===== config.mk =====
export PLATFORM = ihp-sg13g2
export DESIGN_NAME = hazard_unit
export DESIGN_NICKNAME = d
export VERILOG_FILES = /design/src/rtl/hazard_unit.sv
export SDC_FILE = /design/constraint.sdc
export NUM_CORES = 1
export LEC_CHECK = 0
export BUFFER_PORTS_ARGS = -buffer_cell sg13g2_buf_2
export CAP_MARGIN = 20
export CORE_ASPECT_RATIO = 0.5
export CORE_MARGIN = 30
export CORE_UTILIZATION = 30
export DETAILED_ROUTE_END_ITERATION = 8
export PLACE_DENSITY = 0.45
export SETUP_SLACK_MARGIN = 0.1
export SYNTH_ARGS = -nofsm -noshare
export SYNTH_HDL_FRONTEND = slang
export SYNTH_SLANG_ARGS = --single-unit

===== constraint.sdc =====
create_clock -name clk -period 2.8 [get_ports clk]
set_input_delay 0.14 -clock clk [delete_from_list [all_inputs] [get_ports clk]]
set_output_delay 0.14 -clock clk [all_outputs]
set_load 0.01 [all_outputs]

===== src/rtl/hazard_unit.sv =====
// hazard_unit: EX/MEM/WB hazard tracking with forwarding selects, load-use stall FSM and saturating stall counter
module hazard_unit #(
  parameter int CNT_W = 16
) (
  input  logic             clk,
  input  logic             reset,
  input  logic             advance,
  input  logic             flush,
  input  logic             id_valid,
  input  logic [4:0]       id_rs1_num,
  input  logic [4:0]       id_rs2_num,
  input  logic             id_uses_rs1,
  input  logic             id_uses_rs2,
  input  logic [4:0]       id_rd,
  input  logic             id_load_regfile,
  input  logic             id_is_load,
  output logic             hazard_mem_exec [2],
  output logic             hazard_wb_exec [2],
  output logic             stall_out,
  output logic [CNT_W-1:0] stall_count
);
  typedef struct packed {
    logic       valid;
    logic [4:0] rd;
    logic       wr;
    logic       ld;
  } slot_t;
  typedef enum logic {RUN, STALL} state_t;
  slot_t      ex, mem, wb;
  logic [4:0] ex_rs [2];
  logic       ex_use [2];
  state_t     state, state_n;
  logic       luse;
  function automatic logic writer(slot_t s);
    return s.valid && s.wr && s.rd != 5'd0;
  endfunction
  always_comb begin
    luse = writer(ex) && ex.ld && id_valid &&
           ((id_uses_rs1 && id_rs1_num == ex.rd) || (id_uses_rs2 && id_rs2_num == ex.rd));
    stall_out = state == RUN && luse && !flush;
    state_n = advance ? (stall_out ? STALL : RUN) : state;
    for (int i = 0; i < 2; i++) begin
      hazard_mem_exec[i] = writer(mem) && ex.valid && ex_use[i] && mem.rd == ex_rs[i];
      hazard_wb_exec[i]  = !hazard_mem_exec[i] && writer(wb) && ex.valid && ex_use[i] && wb.rd == ex_rs[i];
    end
  end
  always_ff @(posedge clk or posedge reset) begin
    if (reset) begin
      ex          <= '0;
      mem         <= '0;
      wb          <= '0;
      ex_rs[0]    <= '0;
      ex_rs[1]    <= '0;
      ex_use[0]   <= 1'b0;
      ex_use[1]   <= 1'b0;
      state       <= RUN;
      stall_count <= '0;
    end else if (advance) begin
      wb          <= mem;
      mem         <= ex;
      ex          <= (stall_out || flush) ? '0 : slot_t'{id_valid, id_rd, id_load_regfile, id_is_load};
      ex_rs[0]    <= id_rs1_num;
      ex_rs[1]    <= id_rs2_num;
      ex_use[0]   <= id_uses_rs1;
      ex_use[1]   <= id_uses_rs2;
      state       <= state_n;
      stall_count <= (stall_out && !(&stall_count)) ? stall_count + 1'b1 : stall_count;
    end
  end
endmodule


## Yosys cells after proc, flatten, opt, wreduce, memory -nomap -nowiden

Index checks and enable logic that the tools add are counted.

| storage, ports and cells | value |
|---|---|
| register bits after elaboration | 51 |
| input port bits | 24 |
| output and inout port bits | 21 |
| logic and storage cells | 64 |

| operators by class | value |
|---|---|
| add/sub/neg operators | 1 |
| eq/ne operators | 6 |
| muxes and demuxes | 2 |
| bitwise logic cells | 1 |
| reduce and logical (&&, ||, !) cells | 38 |

Operator list:

| kind | count |
|---|---|
| 5-bit equality test | 6 |
| 1-bit logical AND | 27 |
| 16-bit by 1-bit adder with 16-bit output (second input constant) | 1 |
| 16-bit AND reduction | 1 |
| 5-bit nonzero test | 3 |
| 8-bit two-way mux | 1 |
| 1-bit zero test | 4 |
| 1-bit logical OR | 2 |
| 2-bit AND reduction | 1 |
| 1-bit two-way mux | 1 |
| 1-bit NOT | 1 |

## Depth between registers and ports, before layout

Gate-level depths: netlist of the first run.

| depth | value |
|---|---|
| depth in word-level cells | 10 |
| gate-level depth with buffers | 7 |

## Worst setup path before layout of the first run

Ideal clock, no wire load.

| path | value |
|---|---|
| path type | register -> register |
| start point | reg ex[6] in the netlist's numbering |
| end point | reg stall_count[14] |
| library setup time | 122 ps |
| arrival time | 994 ps |
| required time | 2,678 ps |
| setup slack | 1,684 ps |
| cell stages (with the launch flop) | 7 |
| path buffers | 1 |
| clock period less this slack | 1,116 ps |
| path through | dfrbpq_1 > xor2_1 > nor4_2 > a22oi_1 > buf_4 > nor4_1 > mux2_1 |

| on the way | value |
|---|---|
| word-level cells in the longest chain between the ends | 9 |

RTL lines:

| item | RTL line | RTL |
|---|---|---|
| from (decl) | 29 | `slot_t ex, mem, wb;` |
| from (signal assigned) | 61 | `ex <= (stall_out \|\| flush) ? '0 : slot_t'{id_valid, id_rd, id_load_regfile, id_is_load};` |
| 5-bit nonzero test | 35 | `return s.valid && s.wr && s.rd != 5'd0;` |
| 1-bit logical AND | 35 |  |
| 1-bit logical AND (2 in series) | 38 | `luse = writer(ex) && ex.ld && id_valid &&` |
| 1-bit logical AND (*) | 38 |  |
| 1-bit logical AND (*) (2 in series) | 40 | `stall_out = state == RUN && luse && !flush;` |
| 1-bit logical AND (*) | 67 | `stall_count <= (stall_out && !(&stall_count)) ? stall_count + 1'b1 : stall_count;` |
| 2-bit AND reduction (no source line) (*) | - |  |
| to (signal assigned) | 67 |  |
| to (decl) | 20 | `output logic [CNT_W-1:0] stall_count` |

Mark *: on every way between the ends. The rest lies on a longest branch, timed or not.
A chain may end at the register's enable or synchronous reset.

## Worst setup path in the final report of the first run

| path | value |
|---|---|
| start point | reg ex[3] in the netlist's numbering |
| end point | reg stall_count[7] |

Same word-level chain as after synthesis.

==> results of run 1 <==
## worst max-delay path: stages (launching register included)
cell and delay [ns]:
dfrbpq_1 0.22, xor2_1 0.12, nor4_1 0.19, a22oi_1 0.17, buf_1 0.18, buf_1 0.20, nor4_1 0.20, xor2_1 0.14
## layout make-up
cell class                 count  area, um2
multi-input combinational    168       2130
inverter                       6       32.7
clock inverter                 5       27.2
sequential                    51       2500
timing repair buffer          62        530
fill                         993      10100
clock buffer                   9        212
## cells by family after synthesis
kind of cell    Yosys count  synth area share [%]
flops                    51                  52.3
mux                      29                  11.0
buf+inv                  16                  3.00
compound gates           13                  2.51
simple gates             83                  18.1
xor+xnor                 43                  13.1
## where the power goes
part	switching, uW	total [uW]	internal, uW
Combinational	55.7	130	73.8
Sequential	39.8	1080	1040
Clock	189	431	242
Total	284	1640	1350
## layout by cell type (no fill, tap or decap)
cell       n
nand3_1    8
buf_1     18
nor4_1    13
nor2b_2    1
buf_2     44
and4_2     2
nor2_1     3
or4_1      1
a22oi_1    1
and4_1     1
nand2_1   22
or3_2      1
buf_8      9
nand2b_1   2
nor4_2     6
mux2_1    29
nor3_1     7
xnor2_1    7
inv_1     11
and2_1     2
or2_1      1
o21ai_1   12
xor2_1    36
or2_2      1
nor2b_1    2
dfrbpq_1  51
nand4_1   10
## state kept, by name, summed over array words and instances (netlist names)
register,flops
stall_count,16
ex_rs,10
ex,8
mem,7
wb,7
ex_use,2
state,1
## synthesized netlist by cell type (all sizes together)
library cell / n
nand2: 22
xnor2: 7
o21ai: 12
nor4: 19
or2: 2
nor2b: 3
nor3: 7
nand4: 10
and4: 3
nand2b: 2
xor2: 36
or4: 1
buf: 10
nand3: 8
and2: 2
nor2: 3
or3: 1
mux2: 29
inv: 6
dfrbpq: 51
a22oi: 1
## per-layer routing
layer / track usage (%) / part of all wire (%) / vias up
Metal3: 5.53 / 39 / 18
Metal1: - / - / 1006
Metal2: 10.3 / 60 / 858
Metal5: 0 / 0 / -
Metal4: 0 / 0.59 / 0
## stage by stage
step / hold slack [ns] / total power (uW) / worst slack [ns] / util (%) / instance area (um2)
6_report: 0.133 / 1640 / 1.25 / 35.1 / 5430
5_1_grt: 0.122 / 1690 / 1.06 / 35.1 / 5430
4_1_cts: 0.121 / 1650 / 1.24 / 35.1 / 5430
3_5_place_dp: 0.288 / 1220 / 1.25 / 33.5 / 5190
3_3_place_gp: 0.290 / 1220 / 1.29 / 33.5 / 5190
2_1_floorplan: 0.249 / 1170 / 1.56 / - / 4770
## worst paths after layout
path,start,to,slack [ns],depth (start not counted)
worst max-delay path,ex[3],stall_count[7],1.25,7
worst min-delay path,id_rd[1],ex[3],0.13,3
worst max register to register,ex[3],stall_count[7],1.25,7
worst min register to register,ex[0],ex[0],0.30,2
max in group asynchronous,reset,stall_count[9],1.76,5
min in group asynchronous,reset,ex_use[0],0.26,2
==> out/metrics.yaml, run 1 <==
outcome:
  status: "completed"
power_and_ir_drop:
  vdd_drop_max_v: 0.00159
  powerDensity_nw_per_um2: 302
  leakage_uw: 0.655
global_route:
  gr-total-overflow: 0
  track_usage_pct: 3.81
  grt_pass1_wl_um: 15000
  grt_pass1_vias: 2035
  grt_max_degree: 9
  antenna_found_initial: 0
clock_tree:
  cts_max_level: 3
  post-cts-setup-buffers: 0
  path_clk_slew_ns: 0.03
  cts_sinks: 51
  clockRootBuffer: "buf_8"
  clock_latency_ns: 0.18
  cts_tree: "done"
  cts_hold_buf: 0
  cts_max_path_buffers: 2
  numCtsBuffers: 9
  post_cts_resized: 0
synthesis:
  synth_top_area_share_pct: 52.3
  avgSynthCellArea_um2: 20.3
  netlist_instances: 235
  yosysTopAreaCell: "dfrbpq_1"
  netlist_area_um2: 4770
  synth_area_leaders: "dfrbpq_1 (52%), mux2_1 (11%), xor2_1 (11%), nand2_1 (3.3%), nor4_1 (3.0%)"
  ys_types: 27
  syn_nets: 259
  ys_warn_count: 1
  ys_seq_area_share_pct: 52.3
  synth_seq_cells: 51
sta:
  period_share_pct: 55.2
  maxSlewViolCount: 0
  fmax_ghz: 0.647
  drv_fanout: 0
  tightest_slew_ns: 0.397
  setup_tns_ns: 0
  slew_headroom_pct: 84.2
  setup_viol: 0
  skew_ns: 0.00189
  hold_viol_final: 0
  post-route-min-period_ns: 1.55
  rsz0062_at_grt: "no"
die:
  die_area_um2: 35600
  taps: 0
  pin_count: 45
  die_h_um: 149
  core_area_um2: 15500
  std_cell_rows: 23
  initial_utilization_pct: 30.8
  die_w_um: 238
flow_run:
  cap_violations: 0
place:
  gp_congestion: 0.478
  numPortBuffers: 44
  place_inst: 287
  dp_hpwl_um: 7750
setup_path:
  critPathKind: "flip-flop to flip-flop"
  worstPathArrival_ns: 1.60
  crit_fanout: 8
  required_ns: 2.85
  cp-start-kind: "flip-flop"
  endpoint_kind: "flip-flop"
worst_hold_path:
  hold_class: "primary input to flip-flop"
detailed_routing:
  routedWlPerCell_um: 32.8
  wl_metal3_um: 3880
  num_vias: 1882
  drt-metal2-wl_um: 5940
  drc_errors: 0
  drt_pass1_iterations: 4
  wl_metal4_um: 58
  routed_wl_um: 9880
  via_per_inst: 6.25
  drt_iter0_drc: 80
  ant_nets: 0
final_layout:
  area_delta_synth_final_pct: 13.8
  antenna_cells: 0
  nNetsFinal: 322
  stdcell_count: 301
  drive_above_1_share_pct: 21.3
(Power assumes the default switching activity.)
==> inputs of run 2 (changes only) <==
==> constraint.sdc (replaced) <==
create_clock -name clk -period 1.5 [get_ports clk]
set_input_delay 0.075 -clock clk [delete_from_list [all_inputs] [get_ports clk]]
set_output_delay 0.075 -clock clk [all_outputs]
set_load 0.01 [all_outputs]
==> run 2 against run 1 <==
- register-to-register slack got worse by 1.1 ns
- core utilization increased by 0.67 points
- design area increased by 1.9%
- hold slack got worse by 0.064 ns
- critical endpoint unchanged
- sequential power increased by 86%
==> out/metrics.yaml, run 2 (synthesized netlist as in run 1, its figures left out) <==
sta:
  setup_tns_ns: 0  # unchanged
  slew_headroom_pct: 91.0  # +6.8 points
  fmax_ghz: 0.755  # +17%
  rsz0062_at_grt: "no"
  drv_fanout: 0  # unchanged
  skew_ns: 0.00242  # +0.000525 ns
  post-route-min-period_ns: 1.32  # -0.223 ns
  setup_viol: 0  # unchanged
  period_share_pct: 88.3  # +33 points
  tightest_slew_ns: 0.227  # -0.170 ns
  maxSlewViolCount: 0  # unchanged
  hold_viol_final: 0  # unchanged
global_route:
  grt_pass1_wl_um: 14700  # -2.0%
  grt_pass1_vias: 1999  # -1.8%
  antenna_found_initial: 0  # unchanged
  track_usage_pct: 3.75  # -0.059 points
  grt_max_degree: 9  # unchanged
  gr-total-overflow: 0  # unchanged
die:
  taps: 0  # unchanged
  die_h_um: 149  # unchanged
  core_area_um2: 15500  # unchanged
  die_area_um2: 35600  # unchanged
  pin_count: 45  # unchanged
  std_cell_rows: 23  # unchanged
  initial_utilization_pct: 30.8  # unchanged
  die_w_um: 238  # unchanged
setup_path:
  cp-start-kind: "flip-flop"
  worstPathArrival_ns: 1.38  # -0.22 ns
  crit_fanout: 8  # unchanged
  r2r_slack_ns: 0.18  # -1.08 ns
  critPathKind: "flip-flop to flip-flop"
  required_ns: 1.56  # -1.29 ns
  endpoint_kind: "flip-flop"
clock_tree:
  path_clk_slew_ns: 0.03  # about the same
  cts_max_path_buffers: 2  # unchanged
  cts_hold_buf: 0  # unchanged
  clock_latency_ns: 0.18  # about the same
  numCtsBuffers: 9  # unchanged
  cts_tree: "done"
  cts_sinks: 51  # unchanged
  cts_max_level: 3  # unchanged
  clockRootBuffer: "buf_8"
power_and_ir_drop:
  total_power_uw: 3070  # +87%
  powerDensity_nw_per_um2: 554  # +84%
  leakage_uw: 0.647  # -1.2%
  vdd_drop_max_v: 0.00329  # +110%
detailed_routing:
  wl_metal4_um: 60  # +3.4%
  drt_pass1_iterations: 5  # +1
  ant_nets: 0  # unchanged
  wl_metal3_um: 3880  # unchanged
  routed_wl_um: 9890  # +0.17%
  num_vias: 1891  # +0.48%
  routedWlPerCell_um: 31.9  # -2.7%
  drt-metal2-wl_um: 5960  # +0.25%
  drt_iter0_drc: 78  # -2.5%
  via_per_inst: 6.10  # -2.4%
  drc_errors: 0  # unchanged
place:
  numPortBuffers: 44  # unchanged
  dp_hpwl_um: 7830  # +1.0%
  gp_congestion: 0.479  # about the same
  place_inst: 293  # +2.1%
final_layout:
  stdcell_count: 310  # +3.0%
  area_delta_synth_final_pct: 16.0
  largest_reg_flops: 16  # unchanged
  final_common_cell: "dfrbpq_1"
  regMostFlops: "stall_count"
  nNetsFinal: 331  # +2.8%
  drive_above_1_share_pct: 23.2  # +2.0 points
  final_cell_mix: "dfrbpq_1 (51), buf_2 (49), xor2_1 (36), mux2_1 (29), nand2_1 (22)"
  antenna_cells: 0  # unchanged
  reg.largest.list: "stall_count: 16 flops, ex_rs: 10 flops, ex: 8 flops"
worst_hold_path:
  hold_class: "primary input to flip-flop"
outcome:
  status: "completed"
flow_run:
  cap_violations: 0  # unchanged
[run 2: cell type report]
cell class / count / area (um2)
Fill cell: 992 / 9950
Sequential cell: 51 / 2500
Multi-Input combinational cell: 168 / 2150
Timing Repair Buffer: 71 / 611
Clock buffer: 9 / 212
Inverter: 6 / 32.7
Clock inverter: 5 / 27.2
[run 2: path summary, 6_finish.rpt]
path                                  from               to  cells after the start
max                                  ex[1]   stall_count[7]                      6
min                               id_rd[1]            ex[3]                      3
max reg2reg                          ex[1]   stall_count[7]                      6
min reg2reg                stall_count[11]  stall_count[11]                      1
max in group asynchronous            reset  stall_count[10]                      4
min in group asynchronous            reset  stall_count[13]                      2
[run 2: metrics by stage]
stage | util, % | cell area, um2 | worst slack, ns | hold slack [ns]
global route | 35.8 | 5540 | 0.116 | 0.0531
global placement | 33.9 | 5240 | 0.142 | 0.255
finish | 35.8 | 5540 | 0.176 | 0.0690
CTS | 35.6 | 5510 | 0.162 | 0.0555
floorplan | - | 4770 | 0.325 | 0.184
detailed placement | 33.9 | 5240 | 0.105 | 0.255
[run 2: worst max-delay path, stage by stage (launching register included)]
cell and delay (ns):
dfrbpq_1 0.20, nor2b_1 0.12, nand4_1 0.15, or3_2 0.26, buf_2 0.16, nor4_1 0.19
xor2_1 0.13
[run 2: metal layers]
layer | up-vias | part of all wire [%] | track usage (%)
Metal1 | 1018 | - | -
Metal2 | 861 | 60 | 10.2
Metal3 | 12 | 39 | 5.45
Metal4 | 0 | 0.61 | 0
Metal5 | - | 0 | 0
[run 2: what timing repair did]
action | in CTS | in global routing
setup buffers | 3 | 0
resized for setup | 0 | 2
setup endpoints to repair | 2 | 4
hold endpoints to repair | 0 | 0
pin swaps | 1 | 0
[run 2: power breakdown]
group | switching [uW] | total (uW) | internal, uW
sequential | 73.0 | 2010 | 1940
combinational | 108 | 251 | 143
clock | 351 | 803 | 452
total | 531 | 3070 | 2530
==> inputs of run 3 (changes only) <==
--- a/config.mk
+++ b/config.mk
@@ -11,7 +11,6 @@
 export CORE_MARGIN = 30
 export CORE_UTILIZATION = 30
 export DETAILED_ROUTE_END_ITERATION = 8
-export PLACE_DENSITY = 0.45
 export SETUP_SLACK_MARGIN = 0.1
 export SYNTH_ARGS = -nofsm -noshare
 export SYNTH_HDL_FRONTEND = slang
==> run 3 against run 2 <==
- first-iteration DRC count rose by 14%
- count of clock-buffer cells in the layout unchanged
- sequential power about the same
- critical path depth unchanged
- non-clock buffer count did not move
- flip-flop and latch count unchanged
- power decreased by 0.63%
- combinational power is essentially flat
- die area stayed put
- maximum frequency is 1.3% lower
- register-to-register slack worse by 0.02 ns
- global-route usage fell by 0.16 points
- largest cell class unchanged
- highest routed layer unchanged
==> out/metrics.yaml, run 3 (synthesized netlist as in run 1, its figures left out) <==
sta:
  rsz0062_at_grt: "yes"
  post-route-min-period_ns: 1.34  # +0.0171 ns
  hold_viol_final: 0  # unchanged
  tightest_slew_ns: 0.254  # +0.0276 ns
  period_share_pct: 89.4  # +1.1 points
  drv_fanout: 0  # unchanged
  maxSlewViolCount: 0  # unchanged
  setup_tns_ns: 0  # unchanged
  slew_headroom_pct: 89.9  # -1.1 points
  skew_ns: 0.00265  # +0.000234 ns
  fmax_ghz: 0.746  # -1.3%
  setup_viol: 0  # unchanged
flow_run:
  cap_violations: 0  # unchanged
detailed_routing:
  drt_iter0_drc: 89  # +14%
  wl_metal3_um: 3340  # -14%
  routed_wl_um: 9510  # -3.9%
  num_vias: 1933  # +2.2%
  via_per_inst: 6.24  # +2.2%
  drt_pass1_iterations: 4  # -1
  wl_metal4_um: 169  # +180%
  routedWlPerCell_um: 30.7  # -3.9%
  drt-metal2-wl_um: 6000  # +0.71%
  drc_errors: 0  # unchanged
  ant_nets: 0  # unchanged
setup_path:
  endpoint_kind: "flip-flop"
  required_ns: 1.55  # about the same
  r2r_slack_ns: 0.16  # -0.02 ns
  r2r-start: "ex[1]"
  cp-start-kind: "flip-flop"
  cp-startpoint: "ex[1]"
  critPathKind: "flip-flop to flip-flop"
  ff2ff_path_depth: 6  # unchanged
  critPathCapture: "stall_count[9]"
  crit_fanout: 8  # unchanged
  worstPathArrival_ns: 1.39  # about the same
  rr_endpoint: "stall_count[9]"
power_and_ir_drop:
  powerDensity_nw_per_um2: 552  # -0.24%
  p_int_uw: 2530  # about the same
  power_frac_comb_pct: 8.2  # about the same
  pwr-share-seq_pct: 66.0  # +0.4 points
  vdd_drop_max_v: 0.00819  # +150%
  clkPwrFrac_pct: 25.8  # -0.4 points
  switchingPower_uw: 513  # -3.5%
  p_sw_share_pct: 16.8  # -0.49 points
  leakage_uw: 0.649  # +0.33%
place:
  dp_hpwl_um: 7690  # -1.7%
  numPortBuffers: 44  # unchanged
  place_inst: 291  # -0.68%
  gp_congestion: 0.468  # -2.3%
clock_tree:
  path_clk_slew_ns: 0.03  # about the same
  numCtsBuffers: 9  # unchanged
  cts_max_path_buffers: 2  # unchanged
  clock_latency_ns: 0.17  # about the same
  cts_max_level: 3  # unchanged
  clockRootBuffer: "buf_8"
  cts_sinks: 51  # unchanged
  cts_tree: "done"
worst_hold_path:
  hold_class: "primary input to flip-flop"
  hold_depth: 3  # unchanged
die:
  die_area_um2: 35600  # unchanged
  taps: 0  # unchanged
  std_cell_rows: 23  # unchanged
  initial_utilization_pct: 30.8  # unchanged
  die_h_um: 149  # unchanged
  core_area_um2: 15500  # unchanged
  pin_count: 45  # unchanged
  die_w_um: 238  # unchanged
final_layout:
  antenna_cells: 0  # unchanged
  reg.largest.list: "stall_count: 16 flops, ex_rs: 10 flops, ex: 8 flops"
  multi_input_area_um2: 2140  # -0.84%
  regMostFlops: "stall_count"
  largest_reg_flops: 16  # unchanged
  drive_above_1_share_pct: 22.3  # -0.97 points
  fillers: 983  # -0.91%
  nNetsFinal: 331  # unchanged
  final_cell_mix: "dfrbpq_1 (51), buf_2 (47), xor2_1 (36), mux2_1 (29), buf_1 (23)"
  final_common_cell: "dfrbpq_1"
  stdcell_count: 310  # unchanged
  area_delta_synth_final_pct: 15.5
  seqCellArea_um2: 2500  # unchanged
global_route:
  grt_max_degree: 9  # unchanged
  antenna_found_initial: 0  # unchanged
  gr-total-overflow: 0  # unchanged
  track_usage_pct: 3.59  # -0.16 points
  grt_pass1_wl_um: 14500  # -1.1%
  grt_pass1_vias: 2011  # +0.60%
outcome:
  status: "completed"
-- run 3: changes by cell type in the layout (fill, tap and decap cells not counted) --
cell and change:
buf_1 +2, nor4_2 -2, nor2_1 -1, nor4_1 +2
buf_2 -2, nor2_2 +1
-- run 3: repair_timing --
| item | CTS | global route |
|---|---|---|
| resized for setup | 0 | 2 |
| setup buffers | 3 | 2 |
| hold buffers | 0 | 0 |
| setup endpoints to repair | 1 | 10 |
| pin swaps | 1 | 2 |
-- run 3: how the worst min path moves through the flow --
stage | start | endpoint | slack [ns]
after global routing | id_rd[3] | ex[5] | 0.07
after detailed placement | id_rd[3] | ex[5] | 0.26
final | id_rd[3] | ex[5] | 0.08
after CTS | id_rd[3] | ex[5] | 0.07
after floorplan | id_is_load | ex[0] | 0.18
after global placement | id_rd[2] | ex[4] | 0.25
-- run 3: cell type report --
type | count | area share, %
sequential | 51 | 45.3
multi-input combinational | 168 | 38.7
timing repair buffer | 71 | 11.0
clock buffer | 9 | 3.85
inverter | 6 | 0.592
clock inverter | 5 | 0.494
-- run 3: worst max-delay path, stage by stage (launching register included) --
cell	delay, ns
dfrbpq_1	0.20
nor2b_1	0.12
nand4_1	0.13
or3_2	0.26
buf_2	0.15
nor4_1	0.21
xor2_1	0.15
-- run 3: power by group through the flow --
| stage | clock [uW] | sequential [uW] | combinational, uW |
|---|---|---|---|
| after detailed placement | 0 | 2030 | 246 |
| after CTS | 799 | 2010 | 250 |
| after global placement | 0 | 2020 | 243 |
| after floorplan | 0 | 2010 | 184 |
| after global routing | 847 | 2020 | 272 |
| final | 785 | 2010 | 250 |
-- run 3: per-layer routing --
metal | vias to the layer above | part of all wire, % | global-route usage, %
Metal1 | 1026 | - | -
Metal2 | 882 | 63 | 10.5
Metal3 | 25 | 35 | 4.59
Metal4 | 0 | 1.8 | 0
Metal5 | - | 0 | 0
-- run 3: stage by stage --
| step | util, % | worst slack [ns] | power [uW] | hold slack [ns] | cell area (um2) |
|---|---|---|---|---|---|
| after CTS | 35.5 | 0.125 | 3060 | 0.0681 | 5490 |
| after floorplan | - | 0.325 | 2190 | 0.184 | 4770 |
| after detailed placement | 33.8 | 0.132 | 2270 | 0.260 | 5230 |
| after global placement | 33.8 | 0.209 | 2270 | 0.254 | 5230 |
| final | 35.6 | 0.159 | 3050 | 0.0759 | 5510 |
| after global routing | 35.6 | 0.0885 | 3140 | 0.0745 | 5510 |
